$ cat config.mk
export PLATFORM = ihp-sg13g2
export DESIGN_NAME = min_cost_selector_flat
export DESIGN_NICKNAME = d
export VERILOG_FILES = /design/src/rtl/min_cost_selector_if.sv /design/src/rtl/min_cost_selector.sv /design/src/flat_wrapper.sv
export SDC_FILE = /design/constraint.sdc
export NUM_CORES = 1
export LEC_CHECK = 0
export BUFFER_PORTS_ARGS = -buffer_cell sg13g2_buf_1
export CAP_MARGIN = 20
export CORE_MARGIN = 22
export CORE_UTILIZATION = 35
export CTS_CLUSTER_DIAMETER = 100
export CTS_CLUSTER_SIZE = 6
export DETAILED_ROUTE_END_ITERATION = 16
export PLACE_DENSITY = 0.63
export SKIP_LAST_GASP = 1
export SLEW_MARGIN = 20
export SYNTH_ARGS = -nofsm -noshare
export SYNTH_HDL_FRONTEND = slang
export SYNTH_SLANG_ARGS = --single-unit
$ cat constraint.sdc
create_clock -name clk -period 2.25 [get_ports clk]
set_input_delay 0.225 -clock clk [delete_from_list [all_inputs] [get_ports clk]]
set_output_delay 0.225 -clock clk [all_outputs]
set_load 0.05 [all_outputs]
$ cat src/rtl/min_cost_selector_if.sv
// Candidate stream in, min-cost result out; the selector owns the slave view.
interface min_cost_selector_if #(
  parameter int input_size = 8,
  parameter int id_size    = 4,
  parameter int count_size = 8
);
  logic                  in_valid;
  logic                  in_ready;
  logic [input_size-1:0] in_cost;
  logic [id_size-1:0]    in_id;
  logic                  in_last;
  logic                  out_valid;
  logic                  out_ready;
  logic [input_size-1:0] out_cost;
  logic [id_size-1:0]    out_id;
  logic                  out_tie;
  logic [count_size-1:0] out_count;

  modport slave (
    input  in_valid, in_cost, in_id, in_last, out_ready,
    output in_ready, out_valid, out_cost, out_id, out_tie, out_count
  );

  modport master (
    output in_valid, in_cost, in_id, in_last, out_ready,
    input  in_ready, out_valid, out_cost, out_id, out_tie, out_count
  );
endinterface

$ cat src/rtl/min_cost_selector.sv
// Streaming min-cost reduction over a frame of (cost, id) beats; earliest
// arrival wins on equal cost and a tie flag reports a repeated minimum.
module min_cost_selector #(
  parameter int input_size = 8,
  parameter int id_size    = 4,
  parameter int count_size = 8
) (
  input  logic                  clk,
  input  logic                  rst_n,
  min_cost_selector_if.slave    sel_if
);
  typedef enum logic [1:0] {IDLE, ACCUM, HOLD} state_e;

  state_e                state_q;
  logic [input_size-1:0] best_cost_q;
  logic [id_size-1:0]    best_id_q;
  logic                  tie_q;
  logic [count_size-1:0] cnt_q;
  logic                  in_ready_q;
  logic                  out_valid_q;

  logic                  cmp_eq, cmp_lt, cmp_gt;
  logic                  accept;
  logic [count_size-1:0] cnt_d;

  mcs_comparator #(.input_size(input_size)) u_cmp (
    .input1_i  (sel_if.in_cost),
    .input2_i  (best_cost_q),
    .equal_o   (cmp_eq),
    .less_o    (cmp_lt),
    .greater_o (cmp_gt)
  );

  assign accept = sel_if.in_valid && in_ready_q;
  assign cnt_d  = (&cnt_q) ? cnt_q : cnt_q + 1'b1;

  always_ff @(posedge clk or negedge rst_n) begin
    if (!rst_n) begin
      state_q     <= IDLE;
      best_cost_q <= '0;
      best_id_q   <= '0;
      tie_q       <= 1'b0;
      cnt_q       <= '0;
      in_ready_q  <= 1'b0;
      out_valid_q <= 1'b0;
    end else begin
      case (state_q)
        IDLE: begin
          in_ready_q <= 1'b1;
          // first beat seeds the running best without a comparison
          if (accept) begin
            best_cost_q <= sel_if.in_cost;
            best_id_q   <= sel_if.in_id;
            tie_q       <= 1'b0;
            cnt_q       <= {{(count_size-1){1'b0}}, 1'b1};
            if (sel_if.in_last) begin
              state_q     <= HOLD;
              in_ready_q  <= 1'b0;
              out_valid_q <= 1'b1;
            end else begin
              state_q <= ACCUM;
            end
          end
        end
        ACCUM: begin
          if (accept) begin
            if (cmp_lt) begin
              best_cost_q <= sel_if.in_cost;
              best_id_q   <= sel_if.in_id;
              tie_q       <= 1'b0;
            end else if (cmp_eq && !cmp_gt) begin
              tie_q <= 1'b1;
            end
            cnt_q <= cnt_d;
            if (sel_if.in_last) begin
              state_q     <= HOLD;
              in_ready_q  <= 1'b0;
              out_valid_q <= 1'b1;
            end
          end
        end
        HOLD: begin
          if (sel_if.out_ready) begin
            state_q     <= IDLE;
            out_valid_q <= 1'b0;
            in_ready_q  <= 1'b1;
          end
        end
        default: begin
          state_q     <= IDLE;
          in_ready_q  <= 1'b1;
          out_valid_q <= 1'b0;
        end
      endcase
    end
  end

  // result fields are the running-best registers, frozen while in HOLD
  assign sel_if.in_ready  = in_ready_q;
  assign sel_if.out_valid = out_valid_q;
  assign sel_if.out_cost  = best_cost_q;
  assign sel_if.out_id    = best_id_q;
  assign sel_if.out_tie   = tie_q;
  assign sel_if.out_count = cnt_q;
endmodule

module mcs_comparator #(
  parameter int input_size = 8
) (
  input  logic [input_size-1:0] input1_i,
  input  logic [input_size-1:0] input2_i,
  output logic                  equal_o,
  output logic                  less_o,
  output logic                  greater_o
);
  assign equal_o   = (input1_i == input2_i);
  assign less_o    = (input1_i <  input2_i);
  assign greater_o = (input1_i >  input2_i);
endmodule

$ cat src/flat_wrapper.sv
// flat-port wrapper written by rule: the top's interface ports become plain ports
module min_cost_selector_flat 
#(
  parameter int input_size = 8,
  parameter int id_size    = 4,
  parameter int count_size = 8
)
  (clk, rst_n, sel_if_in_valid, sel_if_in_cost, sel_if_in_id, sel_if_in_last, sel_if_out_ready, sel_if_in_ready, sel_if_out_valid, sel_if_out_cost, sel_if_out_id, sel_if_out_tie, sel_if_out_count);
  min_cost_selector_if #(.input_size(input_size), .id_size(id_size), .count_size(count_size)) sel_if_i ();
  input  logic clk;
  input  logic rst_n;
  input wire logic [$bits(sel_if_i.in_valid)-1:0] sel_if_in_valid;
  input wire logic [$bits(sel_if_i.in_cost)-1:0] sel_if_in_cost;
  input wire logic [$bits(sel_if_i.in_id)-1:0] sel_if_in_id;
  input wire logic [$bits(sel_if_i.in_last)-1:0] sel_if_in_last;
  input wire logic [$bits(sel_if_i.out_ready)-1:0] sel_if_out_ready;
  output wire logic [$bits(sel_if_i.in_ready)-1:0] sel_if_in_ready;
  output wire logic [$bits(sel_if_i.out_valid)-1:0] sel_if_out_valid;
  output wire logic [$bits(sel_if_i.out_cost)-1:0] sel_if_out_cost;
  output wire logic [$bits(sel_if_i.out_id)-1:0] sel_if_out_id;
  output wire logic [$bits(sel_if_i.out_tie)-1:0] sel_if_out_tie;
  output wire logic [$bits(sel_if_i.out_count)-1:0] sel_if_out_count;
  assign sel_if_i.in_valid = sel_if_in_valid;
  assign sel_if_i.in_cost = sel_if_in_cost;
  assign sel_if_i.in_id = sel_if_in_id;
  assign sel_if_i.in_last = sel_if_in_last;
  assign sel_if_i.out_ready = sel_if_out_ready;
  assign sel_if_in_ready = sel_if_i.in_ready;
  assign sel_if_out_valid = sel_if_i.out_valid;
  assign sel_if_out_cost = sel_if_i.out_cost;
  assign sel_if_out_id = sel_if_i.out_id;
  assign sel_if_out_tie = sel_if_i.out_tie;
  assign sel_if_out_count = sel_if_i.out_count;
  min_cost_selector #(.input_size(input_size), .id_size(id_size), .count_size(count_size)) u_core (.clk(clk), .rst_n(rst_n), .sel_if(sel_if_i));
endmodule
==> metrics.md, run 1 <==
| Metric | Value |
|---|---|
| Min Hold Slack | `216 ps` |
| Core Region | `6630 sq um` |
| Maximum clock frequency | `615 MHz` |
| First-pass GRT wire length | `7850 microns` |
| Peak VDD IR | `0.00490 V` |
| Hold WC Path Type | `in2reg` |
| Hold Vio Cnt, Final | `0` |
| R2r startpoint | `u_core.state_q[1]` |
| Die area | `16,300 sq um` |
| CTS Buf Count | `5` |
| Root Driver | `buf_4` |
| CP Launch Type | `register` |
| Synthesized cell area | `2460 sq um` |
| LEAKAGE | `approximately 250 nW` |
| Antenna Cells | `0` |
| Synth Instances | `139` |
| Crit end category | `register` |
| Synth unique cells | `26` |
| Final RePlAce weighted congestion | `0.539` |
| Area share of the largest cell type after synthesis | `0.498` |
| Via density | `6.07` |
| Fin Setup TNS | `0 ps` |
| Reg2reg path depth | `7` |
| Tapcell count | `0` |
| Final nets | `207` |
| Arr. time, crit path | `1710 ps` |
| Hold Path Depth | `2` |
| Post-route ant nets | `0` |
| Pre-antenna DRT Iters | `4` |
| Clock Path Buffers | `2` |
| Avg Inst Size Synth | `17.7 sq um` |
| Clock transition at path regs | `50 ps` |
| Critical path's slowest cell | `nand3b_1` |
| Top cell by count, worst path | `a221oi_1` |
| GRT Util Overall | `0.0432` |
| Hold wc startpoint | `sel_if_in_id[3]` |
| Outcome | `finished, final reports clean` |
| Post-synthesis sequential area ratio | `0.498` |
| Hpwl dp | `3880 microns` |
| Crit-path max cell delay | `270 ps` |
| H-tree levels | `2` |
| Max Cap Viol | `0` |
| Worst Setup Slack, final | `624 ps` |
| Slew @ Worst Pin | `233 ps` |
| Die Wd | `about 130 microns` |
| Setup Crit Path Kind | `reg2reg` |
| PortBufs | `39` |
| Relative slew slack | `0.907` |
| Clock skew | `2.15 ps` |
| Period minus WS final | `1630 ps` |
| Hold endpoint | `u_core.sel_if.out_id[3]` |
| Vias after detailed routing | `1,159` |
| Die Y-Extent | `128 microns` |
| Clock Sinks | `25` |
| Row cnt | `21` |
| Wire per inst | `between 20 and 30 microns` |
| Setup repair bufs after CTS | `0` |
| Ratio of cells with drive above 1 in the final layout | `0.0314` |
| RR Endpoint | `u_core.sel_if.out_cost[2]` |
| Primary FF master, synth | `dfrbpq_1` |
| Ratio of final minimum period to clock period | `0.722` |
| Initial core utilization | `0.371` |
| Starting DRT DRC Count | `27` |
| Drt drc | `0` |
| Ys Warns | `1` |
| Buffers and inverters on the worst path | `1` |
| Worst endpoint required time | `approximately 2300 ps` |
| CP max FO | `8` |
| Hold-fix buffers, CTS | `0` |
| Vias in the first global route | `1,258` |
| Post-cts sizing count | `0` |
| Post-Syn Nets | `156` |
| Power per cell area | `656 nW/um^2` |
| Final setup violation count | `0` |
| Worst slack, placed | `551 ps` |
| Max-slew violations | `0` |
| Area Overhead vs Synth | `15.3%` |
| GR Overflow Total | `0` |
| Flops & latches, synth | `25` |
| Final wirelength | `~4800 microns` |
| Top delay family on crit path | `simple AND/OR/NAND/NOR gates` |
| Initial antenna violation count | `0` |
| # IOs | `40` |
| R2r setup slk | `620 ps` |
| Max-fanout violation count | `0` |
| Area leader, netlist | `dfrbpq_1` |
| Cell breakdown of the critical path | `nand3b_1 -> or3_1 -> a221oi_1 -> a221oi_1 -> o21ai_1 -> buf_1 -> mux2_1` |
| Largest cells by area after synthesis | `dfrbpq_1 (50%), mux2_1 (9.6%), a21oi_1 (5.2%), xor2_1 (3.0%), nand3_1 (2.6%)` |
| Largest net degree at the start of global routing | `9` |
| Skew-Pair Late Insertion Delay | `190 ps` |
| CTS tree | `done` |
| Unrepaired setup endpoints after global routing | `no` |
layout make-up:
cell class | count | area (sq um)
Sequential cell | 25 | 1220
Fill cell | 411 | 3800
Timing Repair Buffer | 48 | 348
Clock inverter | 3 | 16.3
Inverter | 9 | 49.0
Multi-Input combinational cell | 101 | 1120
Clock buffer | 5 | 72.6
Yosys cell counts (3+ instances only):
library cell,n
a22oi_1,4
nand3_1,7
inv_1,9
mux2_1,13
nand2_1,7
nand2b_1,4
and4_1,3
dfrbpq_1,25
nor2b_1,7
o21ai_1,7
and2_1,5
a21oi_1,14
xor2_1,5
a221oi_1,3
nor2_1,8
sequential cells by signal, indices dropped and copies added (netlist names):
register,cells
u_core.sel_if.in_ready,1
u_core.sel_if.out_cost,8
u_core.sel_if.out_count,8
u_core.sel_if.out_id,4
u_core.sel_if.out_tie,1
u_core.sel_if.out_valid,1
u_core.state_q,2
cells by family (layout without fill, tap and decap cells):
| kind of cell | Yosys count | after routing | synth area share |
|---|---|---|---|
| buf+inv | 13 | 65 | 0.0450 |
| mux | 13 | 13 | 0.0959 |
| xor+xnor | 6 | 6 | 0.0354 |
| compound gates | 30 | 30 | 0.123 |
| simple gates | 52 | 52 | 0.202 |
| flops | 25 | 25 | 0.498 |
per-stage QoR:
| stage | power (mW) | std cells | util | instance area [sq um] |
|---|---|---|---|---|
| after global routing | 1.96 | 191 | 0.427 | 2830 |
| after global placement | 1.67 | 183 | 0.414 | 2750 |
| after floorplan | 1.52 | 139 | - | 2460 |
| final | 1.86 | 191 | 0.427 | 2830 |
| after detailed placement | 1.69 | 183 | 0.414 | 2750 |
| after CTS | 1.88 | 191 | 0.427 | 2830 |
layer usage:
metal | global-route usage | up-vias | wire [microns]
Metal4 | 0 | 0 | 66
Metal2 | 0.104 | 521 | 2410
Metal1 | - | 615 | -
Metal5 | 0 | - | 0
Metal3 | 0.0730 | 23 | 2370
how the worst max path moves through the flow:
stage / from / endpoint / slack [ps] / cells after the start
finish: u_core.state_q[1] / u_core.sel_if.out_cost[2] / 620 / 7
global route: u_core.state_q[1] / u_core.sel_if.out_cost[1] / 470 / 7
detailed placement: sel_if_in_valid / u_core.sel_if.out_id[0] / 550 / 8
CTS: u_core.state_q[1] / u_core.sel_if.out_cost[2] / 590 / 7
floorplan: u_core.sel_if.in_ready / u_core.sel_if.out_cost[2] / 770 / 7
global placement: sel_if_in_valid / u_core.sel_if.out_id[2] / 650 / 8
cells in the final DEF, fill, tap and decap left out, drive strengths merged, types with 3 or more instances in the layout:
cell    netlist  routed
buf           4      53
nand2b        4       4
and4          3       3
xor2          5       5
a21oi        14      14
a22oi         4       4
nand3         7       7
mux2         13      13
o21ai         7       7
and2          5       5
nand2         7       7
a221oi        3       3
inv           9      12
dfrbpq       25      25
nor3          3       3
nor2          8       8
nor2b         7       7
report_power, final:
group          switching, mW  internal (mW)
logic                  0.471          0.263
registers              0.111          0.830
clock network         0.0979         0.0862
total                  0.680           1.18
(Power assumes the default switching activity.)
==> run 2: changes to the inputs <==
- PLACE_DENSITY: 0.63 -> 0.65
- clock period: 2.25 -> 1.45 ns (I/O delays scaled with it)
==> metrics.md, run 2 (synthesis gave the netlist of run 1 again) <==
| Metric | Value |
|---|---|
| Post-route ant nets | `0` |
| Final setup violation count | `0` |
| Die area | `around 16,000 sq um` |
| Power per cell area | `a little over 1000 nW/um^2` |
| LEAKAGE | `247 nW` |
| Hold Vio Cnt, Final | `0` |
| Crit end category | `register` |
| Antenna Cells | `0` |
| Final nets | `209` |
| Area after DPL | `2760 sq um` |
| Wire per inst | `~24 microns` |
| Final core occ | `0.430` |
| GR Overflow Total | `0` |
| Peak VDD IR | `0.00794 V` |
| Min Hold Slack | `134 ps` |
| H-tree levels | `2` |
| Psw | `1.04 mW` |
| Initial antenna violation count | `0` |
| Metal2 wire length | `2280 microns` |
| Internal power | `roughly 1.8 mW` |
| CTS Buf Count | `5` |
| CP max FO | `8` |
| Die Y-Extent | `128 microns` |
| Drt drc | `0` |
| Switching Share | `0.362` |
| Ratio of final minimum period to clock period | `0.871` |
| Fin Setup TNS | `0 ps` |
| Largest net degree at the start of global routing | `9` |
| Clock transition at path regs | `50 ps` |
| Worst endpoint required time | `about 1500 ps` |
| Post-cts sizing count | `0` |
| Setup Crit Path Kind | `reg2reg` |
| Slew @ Worst Pin | `233 ps` |
| Clock skew | `1.68 ps` |
| Core Region | `about 6600 sq um` |
| Outcome | `finished, final reports clean` |
| Skew-Pair Late Insertion Delay | `about 190 ps` |
| Max-fanout violation count | `0` |
| Metal4 wire len | `roughly 11 microns` |
| Ratio of cells with drive above 1 in the final layout | `0.0415` |
| PortBufs | `39` |
| Clock Path Buffers | `2` |
| First-pass GRT wire length | `a little over 7000 microns` |
| Starting DRT DRC Count | `45` |
| Combinational Power Share | `0.398` |
| Unrepaired setup endpoints after global routing | `no` |
| Vias in the first global route | `roughly 1,200` |
| Area Overhead vs Synth | `16.0%` |
| Worst Setup Slack, final | `186 ps` |
| Clock Sinks | `25` |
| Die Wd | `~130 microns` |
| Pre-antenna DRT Iters | `4` |
| Via density | `5.78` |
| CP Launch Type | `register` |
| Row cnt | `21` |
| Max-slew violations | `0` |
| Root Driver | `buf_4` |
| Commonest non-fill, non-tap cell in the layout | `buf_1` |
| Vias after detailed routing | `between 1,000 and 1,500` |
| Period minus WS final | `1260 ps` |
| CTS tree | `done` |
| Initial core utilization | `0.371` |
| Dpl cells | `between 150 and 200` |
| Hold WC Path Type | `in2reg` |
| Metal3 WL | `about 2300 microns` |
| Maximum clock frequency | `791 MHz` |
| Hold-fix buffers, CTS | `0` |
| Arr. time, crit path | `1340 ps` |
| Max Cap Viol | `0` |
| # IOs | `40` |
| Worst slack, placed | `156 ps` |
| Tapcell count | `0` |
| GRT Util Overall | `0.0406` |
| Relative slew slack | `0.907` |
| Non-Filler Instances | `193` |
| R2r setup slk | `190 ps` |
| Final wirelength | `4600 microns` |
| Overall power | `2.88 mW` |
| Final RePlAce weighted congestion | `0.538` |
| Setup repair bufs after CTS | `0` |
| Most frequent cells in the layout | `buf_1 (49), dfrbpq_1 (24), a21oi_1 (14)` |
| Reg power frac | `0.503` |
| Final instance area | `2850 sq um` |
| Clk network pwr share | `0.098` |
| Hpwl dp | `~3700 microns` |
==> run 2: worst max-delay path, stage by stage (launching register included) <==
cell,delay [ps]
dfrbpq_1,230
nand2b_1,120
and2_1,110
a221oi_1,130
a221oi_1,70
o21ai_1,130
buf_2,170
mux2_1,190
==> run 2: power by group through the flow <==
stage,registers (mW),logic [mW],clock network [mW]
after CTS,1.46,1.16,0.292
after global routing,1.48,1.23,0.314
after detailed placement,1.46,1.16,0
final,1.45,1.15,0.283
after global placement,1.46,1.15,0
after floorplan,1.83,0.538,0
==> run 2: routing by layer <==
metal | part of all wire | track usage | up-vias
Metal3 | 0.50 | 0.0712 | 4
Metal4 | 0.0024 | 0 | 0
Metal5 | 0 | 0 | -
Metal1 | - | - | 622
Metal2 | 0.50 | 0.0939 | 490
==> run 2: layout make-up <==
cell class	instances	area, sq um
clock buffers	5	72.6
clock inverters	3	16.3
fillers	417	3780
inverters	9	49.0
multi-input cells	101	1120
flip-flops and latches	25	1230
repair buffers	50	365
==> run 2: worst paths after layout <==
path / start / to / depth (start not counted)
max: u_core.sel_if.out_cost[6] / u_core.sel_if.out_cost[6] / 7
min: sel_if_in_id[0] / u_core.sel_if.out_id[0] / 2
max reg2reg: u_core.sel_if.out_cost[6] / u_core.sel_if.out_cost[6] / 7
min reg2reg: u_core.sel_if.out_tie / u_core.sel_if.out_tie / 2
max in group asynchronous: rst_n / u_core.sel_if.out_id[2] / 2
min in group asynchronous: rst_n / u_core.sel_if.out_cost[6] / 1
==> run 3: changes to the inputs <==
- SYNTH_HIERARCHICAL: unset -> 1
==> metrics.md, run 3 <==
| Metric | Value |
|---|---|
| Most frequent cells in the layout | `buf_1 (51), dfrbpq_1 (25), inv_1 (13)` |
| Post-Syn Nets | `152` |
| Post-route ant nets | `0` |
| R2r setup slk | `180 ps` |
| Die area | `16,100 sq um` |
| Internal power | `1.77 mW` |
| Synthesized cell area | `2410 sq um` |
| Overall power | `2.77 mW` |
| Worst Setup Slack, final | `177 ps` |
| GRT busiest layer | `Metal2` |
| Die Y-Extent | `127 microns` |
| Vias after detailed routing | `between 1,000 and 1,500` |
| CTS Buf Count | `5` |
| Peak VDD IR | `0.00830 V` |
| Largest net degree at the start of global routing | `9` |
| Fin Setup TNS | `0 ps` |
| Reg2reg path depth | `8` |
| Ratio of cells with drive above 1 in the final layout | `0.0524` |
| LEAKAGE | `242 nW` |
| Antenna Cells | `0` |
| Slew @ Worst Pin | `245 ps` |
| Drt drc | `0` |
| Largest cells by area after synthesis | `dfrbpq_1 (51%), mux2_1 (9.0%), nand2b_1 (3.8%), o21ai_1 (3.4%), a21oi_1 (3.0%)` |
| Hold Vio Cnt, Final | `0` |
| Dpl cells | `179` |
| CP max FO | `6` |
| Hold endpoint | `u_core/sel_if.out_id[3]` |
| Avg Inst Size Synth | `17.9 sq um` |
| Via density | `around 6` |
| Hold-fix buffers, CTS | `0` |
| Tapcell count | `0` |
| Die Wd | `127 microns` |
| CTS tree | `done` |
| Hold WC Path Type | `in2reg` |
| Root Driver | `buf_4` |
| Maximum clock frequency | `around 800 MHz` |
| RR Endpoint | `u_core/sel_if.out_cost[2]` |
| Post-cts sizing count | `0` |
| Commonest non-fill, non-tap cell in the layout | `buf_1` |
| Final wirelength | `4880 microns` |
| First-pass GRT wire length | `7680 microns` |
| CP Launch Type | `register` |
| Area share of the largest cell type after synthesis | `0.507` |
| R2r startpoint | `u_core/sel_if.out_cost[5]` |
| Clock transition at path regs | `50 ps` |
| GR Util Metal4 | `0.000886` |
| Ys Warns | `5` |
| Vias in the first global route | `1,130` |
| Pre-antenna DRT Iters | `4` |
| Worst endpoint required time | `roughly 1500 ps` |
| Final core occ | `0.431` |
| Min Hold Slack | `around 130 ps` |
| Max-fanout violation count | `0` |
| Clk network pwr share | `0.102` |
| Area after DPL | `around 2700 sq um` |
| Combinational Power Share | `0.381` |
| Hold wc startpoint | `sel_if_in_id[3]` |
| Period minus WS final | `1270 ps` |
| Post-synthesis sequential area ratio | `0.507` |
| GRT Util Overall | `0.0447` |
| GR Overflow Total | `0` |
| Skew-Pair Late Insertion Delay | `200 ps` |
| Clock Sinks | `25` |
| Crit-path max cell delay | `220 ps` |
| Psw | `1.00 mW` |
| Final setup violation count | `0` |
| H-tree levels | `2` |
| Max Cap Viol | `0` |
| # IOs | `40` |
| Clock skew | `between 7 and 8 ps` |
| Max-slew violations | `0` |
| Synth Instances | `135` |
| Commonest cells post-synth | `dfrbpq_1 (25), mux2_1 (12), inv_1 (10), nand2b_1 (10)` |
| Switching Share | `0.363` |
| Area leader, netlist | `dfrbpq_1` |
| Cell breakdown of the critical path | `nand2b_1 -> a221oi_1 -> o21ai_1 -> a21oi_1 -> inv_1 -> a21oi_2 -> buf_1 -> mux2_1` |
| Critical path's slowest cell | `dfrbpq_1` |
| Flops & latches, synth | `25` |
| Area Overhead vs Synth | `16.9%` |
| Setup repair bufs after CTS | `0` |
| Top-count cell post-synth | `dfrbpq_1` |
| Metal3 usage | `0.0624` |
| Arr. time, crit path | `1350 ps` |
| Core Region | `6550 sq um` |
| Power per cell area | `982 nW/um^2` |
| PortBufs | `39` |
| Initial antenna violation count | `0` |
| Outcome | `finished, final reports clean` |
| Unrepaired setup endpoints after global routing | `no` |
| Non-Filler Instances | `about 190` |
| Starting DRT DRC Count | `32` |
| Relative slew slack | `0.902` |
| Hold Path Depth | `2` |
| Primary FF master, synth | `dfrbpq_1` |
| Row cnt | `21` |
| Hpwl dp | `~4000 microns` |
| Metal2 Use GR | `0.123` |
| Synth unique cells | `30` |
| Initial core utilization | `0.368` |
| Worst slack, placed | `64.4 ps` |
| Ratio of final minimum period to clock period | `0.878` |
| Clock Path Buffers | `2` |
| Final nets | `207` |
| Reg power frac | `0.516` |
| Final instance area | `approximately 2800 sq um` |
| Wire per inst | `25.5 microns` |
| Final RePlAce weighted congestion | `0.513` |
| Crit end category | `register` |
| Setup Crit Path Kind | `reg2reg` |
==> run 3: routing by layer <==
layer	part of all wire	vias up	wire length, microns
Metal5	0	-	0
Metal4	0.040	0	194
Metal3	0.40	36	1940
Metal2	0.56	488	2740
Metal1	-	612	-
==> run 3: cell families after synthesis <==
| family | synth area share |
|---|---|
| buf+inv | 0.0511 |
| xor+xnor | 0.0180 |
| compound gates | 0.0969 |
| simple gates | 0.237 |
| mux | 0.0902 |
| flops | 0.507 |
==> run 3: worst max-delay path by stage <==
stage,end,startpoint
floorplan,u_core/sel_if.out_cost[2],u_core/sel_if.out_cost[0]
global placement,u_core/sel_if.out_cost[2],sel_if_in_cost[5]
detailed placement,u_core/sel_if.out_cost[2],sel_if_in_cost[5]
CTS,u_core/sel_if.out_cost[2],u_core/sel_if.out_cost[5]
global route,u_core/sel_if.out_cost[2],u_core/sel_if.out_cost[5]
finish,u_core/sel_if.out_cost[2],u_core/sel_if.out_cost[5]
==> run 3: critical path, delay by kind of cell (launching register included) <==
| kind | cells | cell delay (ps) |
|---|---|---|
| AO/OA/AOI/OAI | 4 | 470 |
| buffers and inverters | 2 | 210 |
| flip-flops | 1 | 220 |
| multiplexers | 1 | 180 |
| AND/OR/NAND/NOR | 1 | 90 |
==> run 3: power groups by stage <==
stage | Sequential (mW) | Clock (mW) | Combinational (mW)
final | 1.43 | 0.283 | 1.06
after detailed placement | 1.44 | 0 | 1.05
after global routing | 1.47 | 0.316 | 1.14
after floorplan | 1.80 | 0 | 0.440
after global placement | 1.43 | 0 | 1.04
after CTS | 1.43 | 0.292 | 1.06
==> run 3: layout make-up <==
class,instances,area (sq um)
fill,417,3730
sequential,25,1220
multi-input combinational,95,1070
timing repair buffer,53,388
clock buffer,5,72.6
inverter,10,54.4
clock inverter,3,16.3
